### config.mk
export PLATFORM = asap7
export DESIGN_NAME = apb4_plic_ctx
export DESIGN_NICKNAME = d
export VERILOG_FILES = /design/src/rtl/plic_pkg.sv /design/src/rtl/plic_gateway.sv /design/src/rtl/apb4_plic_ctx.sv
export SDC_FILE = /design/constraint.sdc
export NUM_CORES = 1
export LEC_CHECK = 0
export ABC_AREA = 1
export BUFFER_PORTS_ARGS = -buffer_cell BUFx2_ASAP7_75t_R
export CORE_AREA = 0.5 0.5 40.5 40.7
export CORNER = TC
export DETAILED_ROUTE_END_ITERATION = 16
export DIE_AREA = 0 0 41 41.2
export GPL_ROUTABILITY_DRIVEN = 0
export SLEW_MARGIN = 5
export SYNTH_ARGS = -nofsm -noshare
export SYNTH_HDL_FRONTEND = slang
export SYNTH_SLANG_ARGS = --single-unit
### constraint.sdc
# times in ps, capacitances in fF
create_clock -name clk_i -period 3620 [get_ports clk_i]
set_input_delay 181 -clock clk_i [delete_from_list [all_inputs] [get_ports clk_i]]
set_output_delay 181 -clock clk_i [all_outputs]
set_load 2 [all_outputs]
### src/rtl/plic_pkg.sv
// plic_pkg: register map offsets, parameter limits and decode kinds
// shared by the APB4 PLIC blocks.
package plic_pkg;

  localparam int MAX_IRQ    = 32;
  localparam int MAX_CTX    = 4;
  localparam int MAX_PRIO_W = 7;

  localparam logic [11:0] PRIO_OFF = 12'h000;
  localparam logic [11:0] PEND_OFF = 12'h080;
  localparam logic [11:0] TRIG_OFF = 12'h084;
  localparam logic [11:0] EN_OFF   = 12'h100;
  localparam logic [11:0] THR_OFF  = 12'h200;
  localparam logic [11:0] CLM_OFF  = 12'h204;

  typedef enum logic [2:0] {
    R_NONE,
    R_PRIO,
    R_PEND,
    R_TRIG,
    R_EN,
    R_THR,
    R_CLM
  } reg_e;

endpackage

### src/rtl/plic_gateway.sv
// plic_gateway: per-source gate; forwards one request, then masks the
// source until the handler completes it (level or rising-edge input).
module plic_gateway (
  input  logic clk_i,
  input  logic rst_i,
  input  logic irq,
  input  logic edge_sel,
  input  logic claim,
  input  logic comp,
  output logic valid
);

  logic mask;
  logic irq_q;

  // completion reopens the gate in the same cycle so a held level re-pends
  always_comb begin
    valid = (edge_sel ? (irq & ~irq_q) : irq) & (~mask | comp);
  end

  always_ff @(posedge clk_i) begin
    if (rst_i) begin
      mask  <= 1'b0;
      irq_q <= 1'b0;
    end else begin
      irq_q <= irq;
      if (valid | claim) mask <= 1'b1;
      else if (comp)     mask <= 1'b0;
    end
  end

endmodule

### src/rtl/apb4_plic_ctx.sv
// apb4_plic_ctx: APB4 PLIC with per-context claim/complete.
// Define PLIC_EDGE_TRIG_EN for per-source rising-edge triggers at 0x084.
module apb4_plic_ctx
  import plic_pkg::*;
#(
  parameter int IRQ_NUM    = 32,
  parameter int CTX_NUM    = 2,
  parameter int PRIO_WIDTH = 3
) (
  input  logic               clk_i,
  input  logic               rst_i,
  input  logic [11:0]        paddr_i,
  input  logic               psel_i,
  input  logic               penable_i,
  input  logic               pwrite_i,
  input  logic [31:0]        pwdata_i,
  output logic [31:0]        prdata_o,
  output logic               pready_o,
  output logic               pslverr_o,
  input  logic [IRQ_NUM-1:0] irq_i,
  output logic [CTX_NUM-1:0] eip_o
);

  localparam int IDW = $clog2(IRQ_NUM);

  if (IRQ_NUM < 2 || IRQ_NUM > MAX_IRQ ||
      CTX_NUM < 1 || CTX_NUM > MAX_CTX ||
      PRIO_WIDTH < 1 || PRIO_WIDTH > MAX_PRIO_W) begin : g_bad
    $error("apb4_plic_ctx: parameter out of range");
  end

  logic [PRIO_WIDTH-1:0] prio [IRQ_NUM];
  logic [IRQ_NUM-1:0]    en   [CTX_NUM];
  logic [PRIO_WIDTH-1:0] thr  [CTX_NUM];
  logic [IDW-1:0]        max_id [CTX_NUM];
  logic [PRIO_WIDTH-1:0] max_p  [CTX_NUM];
  logic [IRQ_NUM-1:0]    ip, trig, gw_valid, clm, comp;
  reg_e                  sel;
  logic [4:0]            src;
  logic [1:0]            ectx, tctx;
  logic                  acc, err, wr, rd;
  logic [31:0]           rdata;
  logic                  unused;

  assign src  = paddr_i[6:2];
  assign ectx = paddr_i[3:2];
  assign tctx = paddr_i[4:3];

  always_comb begin
    sel = R_NONE;
    if (paddr_i[1:0] == 2'b00) begin
      if (paddr_i[11:7] == PRIO_OFF[11:7] && {27'd0, src} < 32'(IRQ_NUM))
        sel = R_PRIO;
      else if (paddr_i == PEND_OFF)
        sel = R_PEND;
`ifdef PLIC_EDGE_TRIG_EN
      else if (paddr_i == TRIG_OFF)
        sel = R_TRIG;
`endif
      else if (paddr_i[11:4] == EN_OFF[11:4] && {30'd0, ectx} < 32'(CTX_NUM))
        sel = R_EN;
      else if (paddr_i[11:5] == THR_OFF[11:5] && {30'd0, tctx} < 32'(CTX_NUM))
        sel = (paddr_i[2] == CLM_OFF[2]) ? R_CLM : R_THR;
    end
  end

  assign acc       = psel_i & penable_i;
  assign err       = (sel == R_NONE) | (pwrite_i & (sel == R_PEND));
  assign wr        = acc & pwrite_i & ~err;
  assign rd        = acc & ~pwrite_i & ~err;
  assign pready_o  = 1'b1;
  assign pslverr_o = acc & err;
  assign prdata_o  = rd ? rdata : 32'd0;

  // ascending scan with strict '>' keeps the lowest ID on priority ties
  always_comb begin
    for (int c = 0; c < CTX_NUM; c++) begin
      max_id[c] = '0;
      max_p[c]  = thr[c];
      for (int i = 1; i < IRQ_NUM; i++) begin
        if (ip[i] && en[c][i] && prio[i] > max_p[c]) begin
          max_p[c]  = prio[i];
          max_id[c] = IDW'(i);
        end
      end
    end
  end

  always_comb begin
    clm  = '0;
    comp = '0;
    for (int c = 0; c < CTX_NUM; c++) begin
      if (acc && !err && sel == R_CLM && tctx == 2'(c)) begin
        for (int i = 1; i < IRQ_NUM; i++) begin
          if (!pwrite_i && max_id[c] == IDW'(i)) clm[i] = 1'b1;
          if (pwrite_i && pwdata_i == 32'(i) && en[c][i]) comp[i] = 1'b1;
        end
      end
    end
  end

  always_comb begin
    rdata = '0;
    unique case (sel)
      R_PRIO:
        for (int i = 0; i < IRQ_NUM; i++)
          if (src == 5'(i)) rdata = 32'(prio[i]);
      R_PEND: rdata = 32'(ip);
      R_TRIG: rdata = 32'(trig);
      R_EN:
        for (int c = 0; c < CTX_NUM; c++)
          if (ectx == 2'(c)) rdata = 32'(en[c]);
      R_THR:
        for (int c = 0; c < CTX_NUM; c++)
          if (tctx == 2'(c)) rdata = 32'(thr[c]);
      R_CLM:
        for (int c = 0; c < CTX_NUM; c++)
          if (tctx == 2'(c)) rdata = 32'(max_id[c]);
      default: rdata = '0;
    endcase
  end

  assign gw_valid[0] = 1'b0;
  for (genvar i = 1; i < IRQ_NUM; i++) begin : g_gw
    plic_gateway u_gw (
      .clk_i    (clk_i),
      .rst_i    (rst_i),
      .irq      (irq_i[i]),
      .edge_sel (trig[i]),
      .claim    (clm[i]),
      .comp     (comp[i]),
      .valid    (gw_valid[i])
    );
  end

`ifndef PLIC_EDGE_TRIG_EN
  assign trig = '0;
`endif

  always_ff @(posedge clk_i) begin
    if (rst_i) begin
      ip    <= '0;
      eip_o <= '0;
      for (int i = 0; i < IRQ_NUM; i++) prio[i] <= '0;
      for (int c = 0; c < CTX_NUM; c++) begin
        en[c]  <= '0;
        thr[c] <= '0;
      end
`ifdef PLIC_EDGE_TRIG_EN
      trig <= '0;
`endif
    end else begin
      for (int i = 1; i < IRQ_NUM; i++) begin
        if (clm[i])           ip[i] <= 1'b0;
        else if (gw_valid[i]) ip[i] <= 1'b1;
        if (wr && sel == R_PRIO && src == 5'(i))
          prio[i] <= pwdata_i[PRIO_WIDTH-1:0];
      end
      for (int c = 0; c < CTX_NUM; c++) begin
        if (wr && sel == R_EN && ectx == 2'(c))
          en[c] <= {pwdata_i[IRQ_NUM-1:1], 1'b0};
        if (wr && sel == R_THR && tctx == 2'(c))
          thr[c] <= pwdata_i[PRIO_WIDTH-1:0];
        eip_o[c] <= (max_id[c] != '0);
      end
`ifdef PLIC_EDGE_TRIG_EN
      if (wr && sel == R_TRIG)
        trig <= {pwdata_i[IRQ_NUM-1:1], 1'b0};
`endif
    end
  end

  assign unused = ^{irq_i[0], trig[0], clm[0], comp[0], gw_valid[0]};

endmodule

* Yosys cells after proc, flatten, opt, wreduce, memory -nomap -nowiden
Memories as Yosys holds them, arrays and structs flattened.
Cells that the tools add are included.
** Word-level totals
- Register bits :: 64
- Latch bits :: 0
- Bits in writable memories :: 164
- ROM bits :: 0
- Output and inout port bits :: 36
- Word-level logic and storage cells :: 1328
- Memories kept :: 3
** Memories
- prio :: depth 32, width 3, read ports 32, clocked after Yosys merged registers in 0, write ports 32, line apb4_plic_ctx.sv:32 : logic [PRIO_WIDTH-1:0] prio [IRQ_NUM];
- en :: depth 2, width 31, read ports 2, clocked after Yosys merged registers in 0, write ports 2, line apb4_plic_ctx.sv:33 : logic [IRQ_NUM-1:0] en [CTX_NUM];
- thr :: depth 2, width 3, read ports 2, clocked after Yosys merged registers in 0, write ports 2, line apb4_plic_ctx.sv:34 : logic [PRIO_WIDTH-1:0] thr [CTX_NUM];
** Cells by class
- Add/sub/neg operators :: 0
- $mul :: 0
- Div/mod/pow operators :: 0
- $lt $le $gt $ge :: 64
- Equality and inequality tests :: 134
- Shift operators :: 0
- Mux-type cells :: 500
- Bitwise logic cells :: 169
- Reduce and logical (&&, ||, !) cells :: 395
** Operators by type and width (number)
- $mux 32 :: 36
- $eq 32x5->1 const B :: 16
- $logic_and 1x1->1 :: 323
- $mux 5 :: 61
- $mux 3 :: 100
- $mux 1 :: 295
- $eq 32x4->1 const B :: 8
- $eq 5x5->1 const B :: 48
- $gt 3x3->1 :: 62
- $mux 31 :: 6
- $pmux 32 s5 :: 1
- $eq 32x3->1 const B :: 4
- $eq 5x4->1 const B :: 24
- $or 1x1->1 :: 98
- $eq 32x2->1 const B :: 2
- $reduce_bool 2->1 :: 31
- $reduce_or 2->1 :: 31
- $eq 5x3->1 const B :: 12
- $and 1x1->1 :: 38
- $not 1->1 :: 33
- $eq 32x1->1 const B :: 1
- $eq 5x2->1 const B :: 6
- $eq 5x1->1 const B :: 3
- $eq 12x8->1 const B :: 1
- other kinds (13) :: 22

* Longest topological paths before layout
Gate-level depths: netlist of run 1.
An unclocked memory read counts as a cell.
- Depth in word-level cells :: 102
- Mapped depth :: 129
- Mapped depth without buffers :: 129

* Modules after synthesis
A second synthesis of run 1 with hierarchy kept.
** Second synthesis, totals
- Cell total of the unflattened synthesis :: 3989
- Area, all modules :: 418.446 sq um
** Modules (own cells, without submodules)
- apb4_plic_ctx :: times used 1, cells an instance 3648, area an instance 376.412 sq um, seq. area each 56.570 sq um
- plic_gateway :: times used 31, cells an instance 11, area an instance 1.356 sq um, seq. area each 0.583 sq um

* Worst setup path before layout of run 1
Ideal clock, no wire load.
- Path kind :: flip-flop to output port
- From :: mem prio[1][0], in the netlist prio[0][3]
- To :: out prdata_o[1]
- Arrival :: 3086.3 ps
- Slack :: 352.7 ps
- Cell stages (with the launch flop) :: 127
- Path buffers :: 0
- Path through :: DFFHQNx1 INVx2 NAND2x1 NOR2x1 OAI21x1 NOR2x1 NOR2x1 AOI21x1 AOI21x1 NAND2x1 NAND2x1 AOI21x1 AOI21x1 NAND2x1 NAND2x1 AOI21x1 AOI21x1 NAND2x1 [... 91 more ...] NAND2x1 NAND2x1 AOI21x1 AOI21x1 NAND2x1 NAND2x1 AOI21x1 AOI21x1 NOR2x1 OAI21x1 NOR2x1 OAI21x1 NAND2x1 INVx1 OAI21x1 AO22x1 NAND2x1 AOI21x1
** RTL lines
- from (decl) :: line apb4_plic_ctx.sv:32
- to (decl) :: line apb4_plic_ctx.sv:17 : output logic [31:0] prdata_o,

==> flow_summary_export.csv, run 1 <==
group,metric,value,unit
outcome,outcome,"finished clean",
finish,fill_cells,7283,
synth,synth_cell_types,37,
finish,multi_input_area,292,sq um
placed_design,dpl_cell_area,407,sq um
route,antenna_left,0,
min_path,min_to,"g_gw[26].u_gw.mask",
clocking,h-tree-depth,1,
setup_path,critPathMaxFanout,7,
finish,area_growth,9.48,%
synth,ys_top_cells_by_count,"NAND2x1, NOR2x1, INVx1",
route,wire_per_inst,2.59,microns
synth,synth_area_leaders,"DFFHQNx1, NAND2x1, NOR2x1",
min_path,hold_class,"reg -> reg",
clocking,clk_latency,91,ps
power_and_ir_drop,pwr_density_cell,390,mW/mm^2
synth,yosysSeqAreaShare,16.5,%
timing,slew_headroom,13.7,%
setup_path,crit_path_frequent_cell,"NAND2x1",
synth,ys_ff_latch,225,
timing,finalHoldViolCount,0,
synth,synth_area_leader_cell,"DFFHQNx1",
setup_path,r2r-start,"prio[0][4]",
setup_path,critPathLaunchType,"flip-flop",
setup_path,crit_family,"compound AO/OA/AOI/OAI gates",
synth,synth_area,397,sq um
timing,fmax,285,MHz
finish,nets,4209,
synth,synthMostInstantiatedCell,"NAND2x1",
clocking,cts.root.buffer_cell,"BUFx8",
setup_path,reg2reg_slack,261,ps
setup_path,worst-setup-path-type,"reg -> out",
setup_path,cp_slowest_cell,"DFFHQNx2",
floorplan,die_w,41,microns
synth,synthArstFlopShare,0,%
grt,grt_pass1_wl,16.8,mm
placed_design,place_hpwl,9.22,mm
power_and_ir_drop,combPwrFrac,16.4,%
power_and_ir_drop,ir_drop,0.302,mV
finish,finalInstanceArea,435,sq um
setup_path,critical-path-max-stage-delay,69,ps
clocking,cts.sinks,225,
timing,finClkSkew,12.0,ps
route,vias_per_cell,7.58,
floorplan,core_area,0.00160,sq mm
power_and_ir_drop,p_leak,438,nW
route,first_pass_iters,4,
placed_design,numPortBuffers,114,
floorplan,pin_count,117,
floorplan,rows,148,
floorplan,die_h,41.2,microns
setup_path,cp_data_required_time,3439,ps
synth,yosysWarnings,1,
clocking,cts_tree,"done",
floorplan,initial_core_util,24.9,%
synth,syn-num-nets,3965,
power_and_ir_drop,swShare,31.0,%
route,post-route-drc-count,0,
setup_path,cp.arrival,3330,ps
timing,period_needed,3511,ps
min_path,hp-start,"g_gw[26].u_gw.mask",
clocking,clock_path_buffers,3,
timing,whs,68.2,ps
synth,ys.flop_type,"DFFHQNx1",
power_and_ir_drop,p_clk_share,35.5,%
setup_path,crit_buf_inv,15,
timing,worst_slew_pin_slew,276,ps
route,drt-total-wl,11.7,mm
setup_path,endpoint_kind,"output port",
clocking,clkTransAtPathRegs,17,ps
finish,antenna_cells,0,
timing,setup_violations,0,
route,initialDrtViolationCount,613,
min_path,holdPathStages,3,
grt,overflow,0,
synth,synthCells,3884,
synth,synth_area_per_cell,0.102,sq um
setup_path,r2r_cells,137,
grt,grt_usage,7.93,%
power_and_ir_drop,p_sw,0.0526,mW
route,num_vias,34200,
setup_path,rr_endpoint,"ip[8]",
finish,drive_gt1_share,14.1,%
clocking,numCtsBuffers,15,
synth,yosys.area.top_type_share,16.5,%
floorplan,die-area,0.00169,sq mm
grt,grt_pass1_vias,28900,
finish,register_area,65.6,sq um
run,maxCapViolCount,0,
power_and_ir_drop,p_int,0.116,mW
grt,grt_max_degree,63,
timing,finalCritPeriodShare,97.0,%
timing,finalMaxSlewViolations,0,
power_and_ir_drop,pwr-share-seq,48.1,%
-- layout by cell type, fill, tap and decap left out, types with 2 or more instances in the layout --
master and n:
OAI21x1 335, AND5x1 7, AND4x1 4, AOI211x1 11, OA21x2 14, INVx2 31
OR4x1 6, BUFx6f 18, NAND3x2 2, AO32x1 63, NOR3x1 80, AO221x1 20
NAND3x1 5, BUFx2 116, AOI21x1 410, AO21x1 249, AO22x1 48, OR5x1 8
OR3x1 47, OA211x2 3, BUFx16f 12, AND2x2 98, AND3x1 182, DFFHQNx1 224
BUFx4f 2, INVx3 5, BUFx8 3, NAND2x2 8, BUFx3 263, AOI22x1 31
NAND2x1 681, INVx1 558, NOR2x1 574, OAI22x1 10
-- sequential cells by signal (all words and copies together) (netlist names) --
register,flops
g_gw.u_gw.mask,31
prio,93
en,62
eip_o,2
ip,31
thr,6
-- cell families (layout without fill, tap and decap cells) --
group / count (synthesis) / in the layout / synth area share (%)
AOI/OAI and AO/OA: 1195 / 1195 / 34.0
and+or+nand+nor: 1703 / 1703 / 39.4
DFF: 225 / 225 / 16.5
other: 1 / 1 / 0.0110
buffers and inverters: 760 / 1013 / 10.0
-- stage by stage --
stage / power (mW) / TNS [ps] / worst slack [ps] / cells / utilization (%)
floorplan: 0.106 / 0 / 353 / 3884 / -
finish: 0.170 / 0 / 109 / 4508 / 27.2
detailed placement: 0.111 / 0 / 9.40 / 4251 / 25.5
CTS: 0.169 / 0 / 0.246 / 4310 / 26.1
global route: 0.173 / -99.5 / -24.2 / 4508 / 27.2
global placement: 0.111 / 0 / 39.8 / 4251 / 25.5
-- per-layer routing --
layer / wire length (microns) / global-route usage (%)
M4: 1410 / 2.27
M3: 5620 / 15.9
M2: 4440 / 19.3
M5: 196 / 0.934
M7: 0 / 0
M6: 1 / 0
-- power groups by stage --
stage	sequential [mW]	combinational (mW)	clock, mW
6_report	0.0816	0.0278	0.0602
3_3_place_gp	0.0839	0.0270	0
2_1_floorplan	0.0808	0.0247	0
3_5_place_dp	0.0839	0.0272	0
4_1_cts	0.0816	0.0273	0.0603
5_1_grt	0.0816	0.0289	0.0624
-- worst max-delay path by stage --
stage | start | end | cells after the start
after floorplan | prio[0][3] | prdata_o[1] | 126
after global placement | prio[0][4] | prdata_o[1] | 127
after detailed placement | prio[0][4] | prdata_o[1] | 127
after CTS | prio[0][4] | prdata_o[1] | 130
after global routing | prio[0][4] | prdata_o[4] | 137
final | prio[0][4] | prdata_o[0] | 139
-- worst min-delay path: cells and delay by family (launching register included) --
family | cells | cell delay (ps)
buffers and inverters | 1 | 12
flip-flops | 1 | 49
AO/OA/AOI/OAI | 2 | 21
-- timing repair --
item | in CTS | in global routing
setup buffers | 33 | 198
resized for setup | 1 | 5
pin swaps | 28 | 222
hold buffers | 0 | 0
endpoints found under the setup margin | 5 | 52
-- final cells by class --
type | instances | share of cell area (%)
clock buffer | 21 | 1.21
tap | 371 | 2.49
inverter | 593 | 6.10
timing repair buffer | 394 | 7.79
sequential | 225 | 15.1
clock inverter | 5 | 0.164
multi-input combinational | 2898 | 67.1
tie | 1 | 0.0101
(Power assumes the default switching activity.)
==> run 2, diff against run 1 <==
BUFFER_PORTS_ARGS = unset   (was -buffer_cell BUFx2_ASAP7_75t_R)
DONT_BUFFER_PORTS = 1   (was unset)
==> flow_summary_export.csv, run 2 (synthesis gave the netlist of run 1 again) <==
group,metric,value,unit
min_path,hp-start,"g_gw[29].u_gw.mask",
route,drt-total-wl,11.5,mm
route,vias_per_cell,7.63,
clocking,clkTransAtPathRegs,16,ps
clocking,numCtsBuffers,15,
route,num_vias,33500,
clocking,cts.root.buffer_cell,"BUFx8",
run,maxCapViolCount,0,
setup_path,endpoint_kind,"output port",
finish,largest_reg_flops,93,
route,antenna_left,0,
timing,fmax,285,MHz
route,dr_wl_m3,5.41,mm
placed_design,numPortBuffers,0,
setup_path,cp.arrival,3323,ps
setup_path,crit_path_frequent_cell,"NAND2x1",
finish,finalNonFillerCells,4382,
grt,top_usage_layer,"M2",
placed_design,dp_cells,4119,
route,routed-wl-m4,1.58,mm
timing,worst_slew_pin_slew,236,ps
setup_path,critPathLaunchType,"flip-flop",
finish,largestRegisters,"prio (93), en (62)",
timing,setup_tns,0,ps
setup_path,worst-setup-path-type,"reg -> out",
floorplan,initial_core_util,24.9,%
route,initialDrtViolationCount,600,
finish,regMostFlops,"prio",
timing,finalCritPeriodShare,96.8,%
route,wirelength_m2,4.22,mm
timing,whs,67.3,ps
finish,fill_cells,7105,
floorplan,rows,148,
clocking,clk_latency,89,ps
min_path,hold_class,"reg -> reg",
timing,setup_violations,0,
floorplan,die_h,41.2,microns
grt,grt_pass1_vias,28000,
route,first_pass_iters,4,
timing,slew_headroom,26.3,%
setup_path,critical-path-max-stage-delay,77,ps
clocking,cts_tree,"done",
clocking,cts.sinks,225,
finish,drive_gt1_share,11.4,%
floorplan,core_area,0.00160,sq mm
setup_path,rr_endpoint,"ip[10]",
power_and_ir_drop,p_leak,428,nW
floorplan,pin_count,117,
grt,grt_pass1_wl,16.4,mm
finish,mostFrequentLayoutCells,"NAND2x1, NOR2x1, INVx1, AOI21x1, OAI21x1",
finish,antenna_cells,0,
setup_path,cp_data_required_time,3439,ps
grt,overflow,0,
grt,grt_usage,7.81,%
timing,finalMaxSlewViolations,0,
power_and_ir_drop,pwr_density_cell,398,mW/mm^2
setup_path,r2r-start,"prio[0][4]",
power_and_ir_drop,ir_drop,0.382,mV
floorplan,die_w,41,microns
setup_path,critPathMaxFanout,7,
grt,grt_max_degree,88,
outcome,outcome,"finished clean",
setup_path,worstSetupStartpoint,"prio[0][4]",
route,post-route-drc-count,0,
min_path,holdPathStages,3,
finish,utilization,26.7,%
finish,nets,4084,
clocking,clock_path_buffers,3,
finish,finalInstanceArea,426,sq um
timing,finalHoldViolCount,0,
placed_design,dpl_cell_area,397,sq um
grt,m2_usage,18.2,%
route,wire_per_inst,2.62,microns
clocking,h-tree-depth,1,
setup_path,reg2reg_slack,250,ps
placed_design,place_hpwl,9.13,mm
floorplan,die-area,0.00169,sq mm
setup_path,r2r_cells,137,
finish,final_common_cell,"NAND2x1",
setup_path,cp_slowest_cell,"DFFHQNx2",
timing,finClkSkew,9.64,ps
min_path,min_to,"g_gw[29].u_gw.mask",
timing,period_needed,3504,ps
finish,area_growth,7.38,%
grt,m4_usage,3.23,%
grt,globalRoutem3Util,15.3,%
## run 2: changes by cell type in the layout (fill, tap and decap cells not counted), sizes merged
| cell | previous run | this run |
|---|---|---|
| INV | 597 | 594 |
| BUF | 415 | 292 |
## run 2: stage by stage
stage	power, mW	worst slack, ps
global placement	0.107	40.7
floorplan	0.106	353
detailed placement	0.107	7.70
CTS	0.169	1.36
global route	0.173	-22.3
finish	0.170	116
## run 2: report_power, final
group,internal (mW),switching [mW]
clock,0.0352,0.0287
sequential,0.0764,0.00518
combinational,0.00798,0.0157
total,0.120,0.0496
## run 2: critical path, delay by kind of cell (launching register included)
family / cells / cell delay (ps)
flops: 1 / 77
simple gates: 65 / 1162
compound gates: 61 / 1528
buf+inv: 17 / 431
## run 2: how the worst max path moves through the flow
stage	to	slack, ps
global route	prdata_o[4]	-22
detailed placement	prdata_o[4]	8
global placement	prdata_o[1]	41
CTS	prdata_o[4]	1
finish	prdata_o[4]	116
floorplan	prdata_o[1]	353
## run 2: cell type report
type	instances	area (sq um)	area share, %
well taps	371	10.8	2.54
tie cells	1	0.0437	0.0103
inverters	593	26.5	6.22
clock inverters	2	0.467	0.109
repair buffers	269	25.0	5.86
flip-flops and latches	225	65.6	15.4
clock buffers	23	5.99	1.41
multi-input cells	2898	292	68.5
## run 2: timing repair
item                       in CTS  in global routing
hold buffers                    0                  0
pin swaps                      25                197
setup buffers                  34                204
gates resized for setup         1                  6
setup endpoints to repair       5                 53
## run 2: per-layer routing
metal | share of wire, % | up-vias
M1 | - | 13000
M2 | 37 | 18300
M3 | 47 | 2047
M4 | 14 | 144
M5 | 2.4 | 3
M6 | 0.070 | 2
M7 | 0.0087 | -
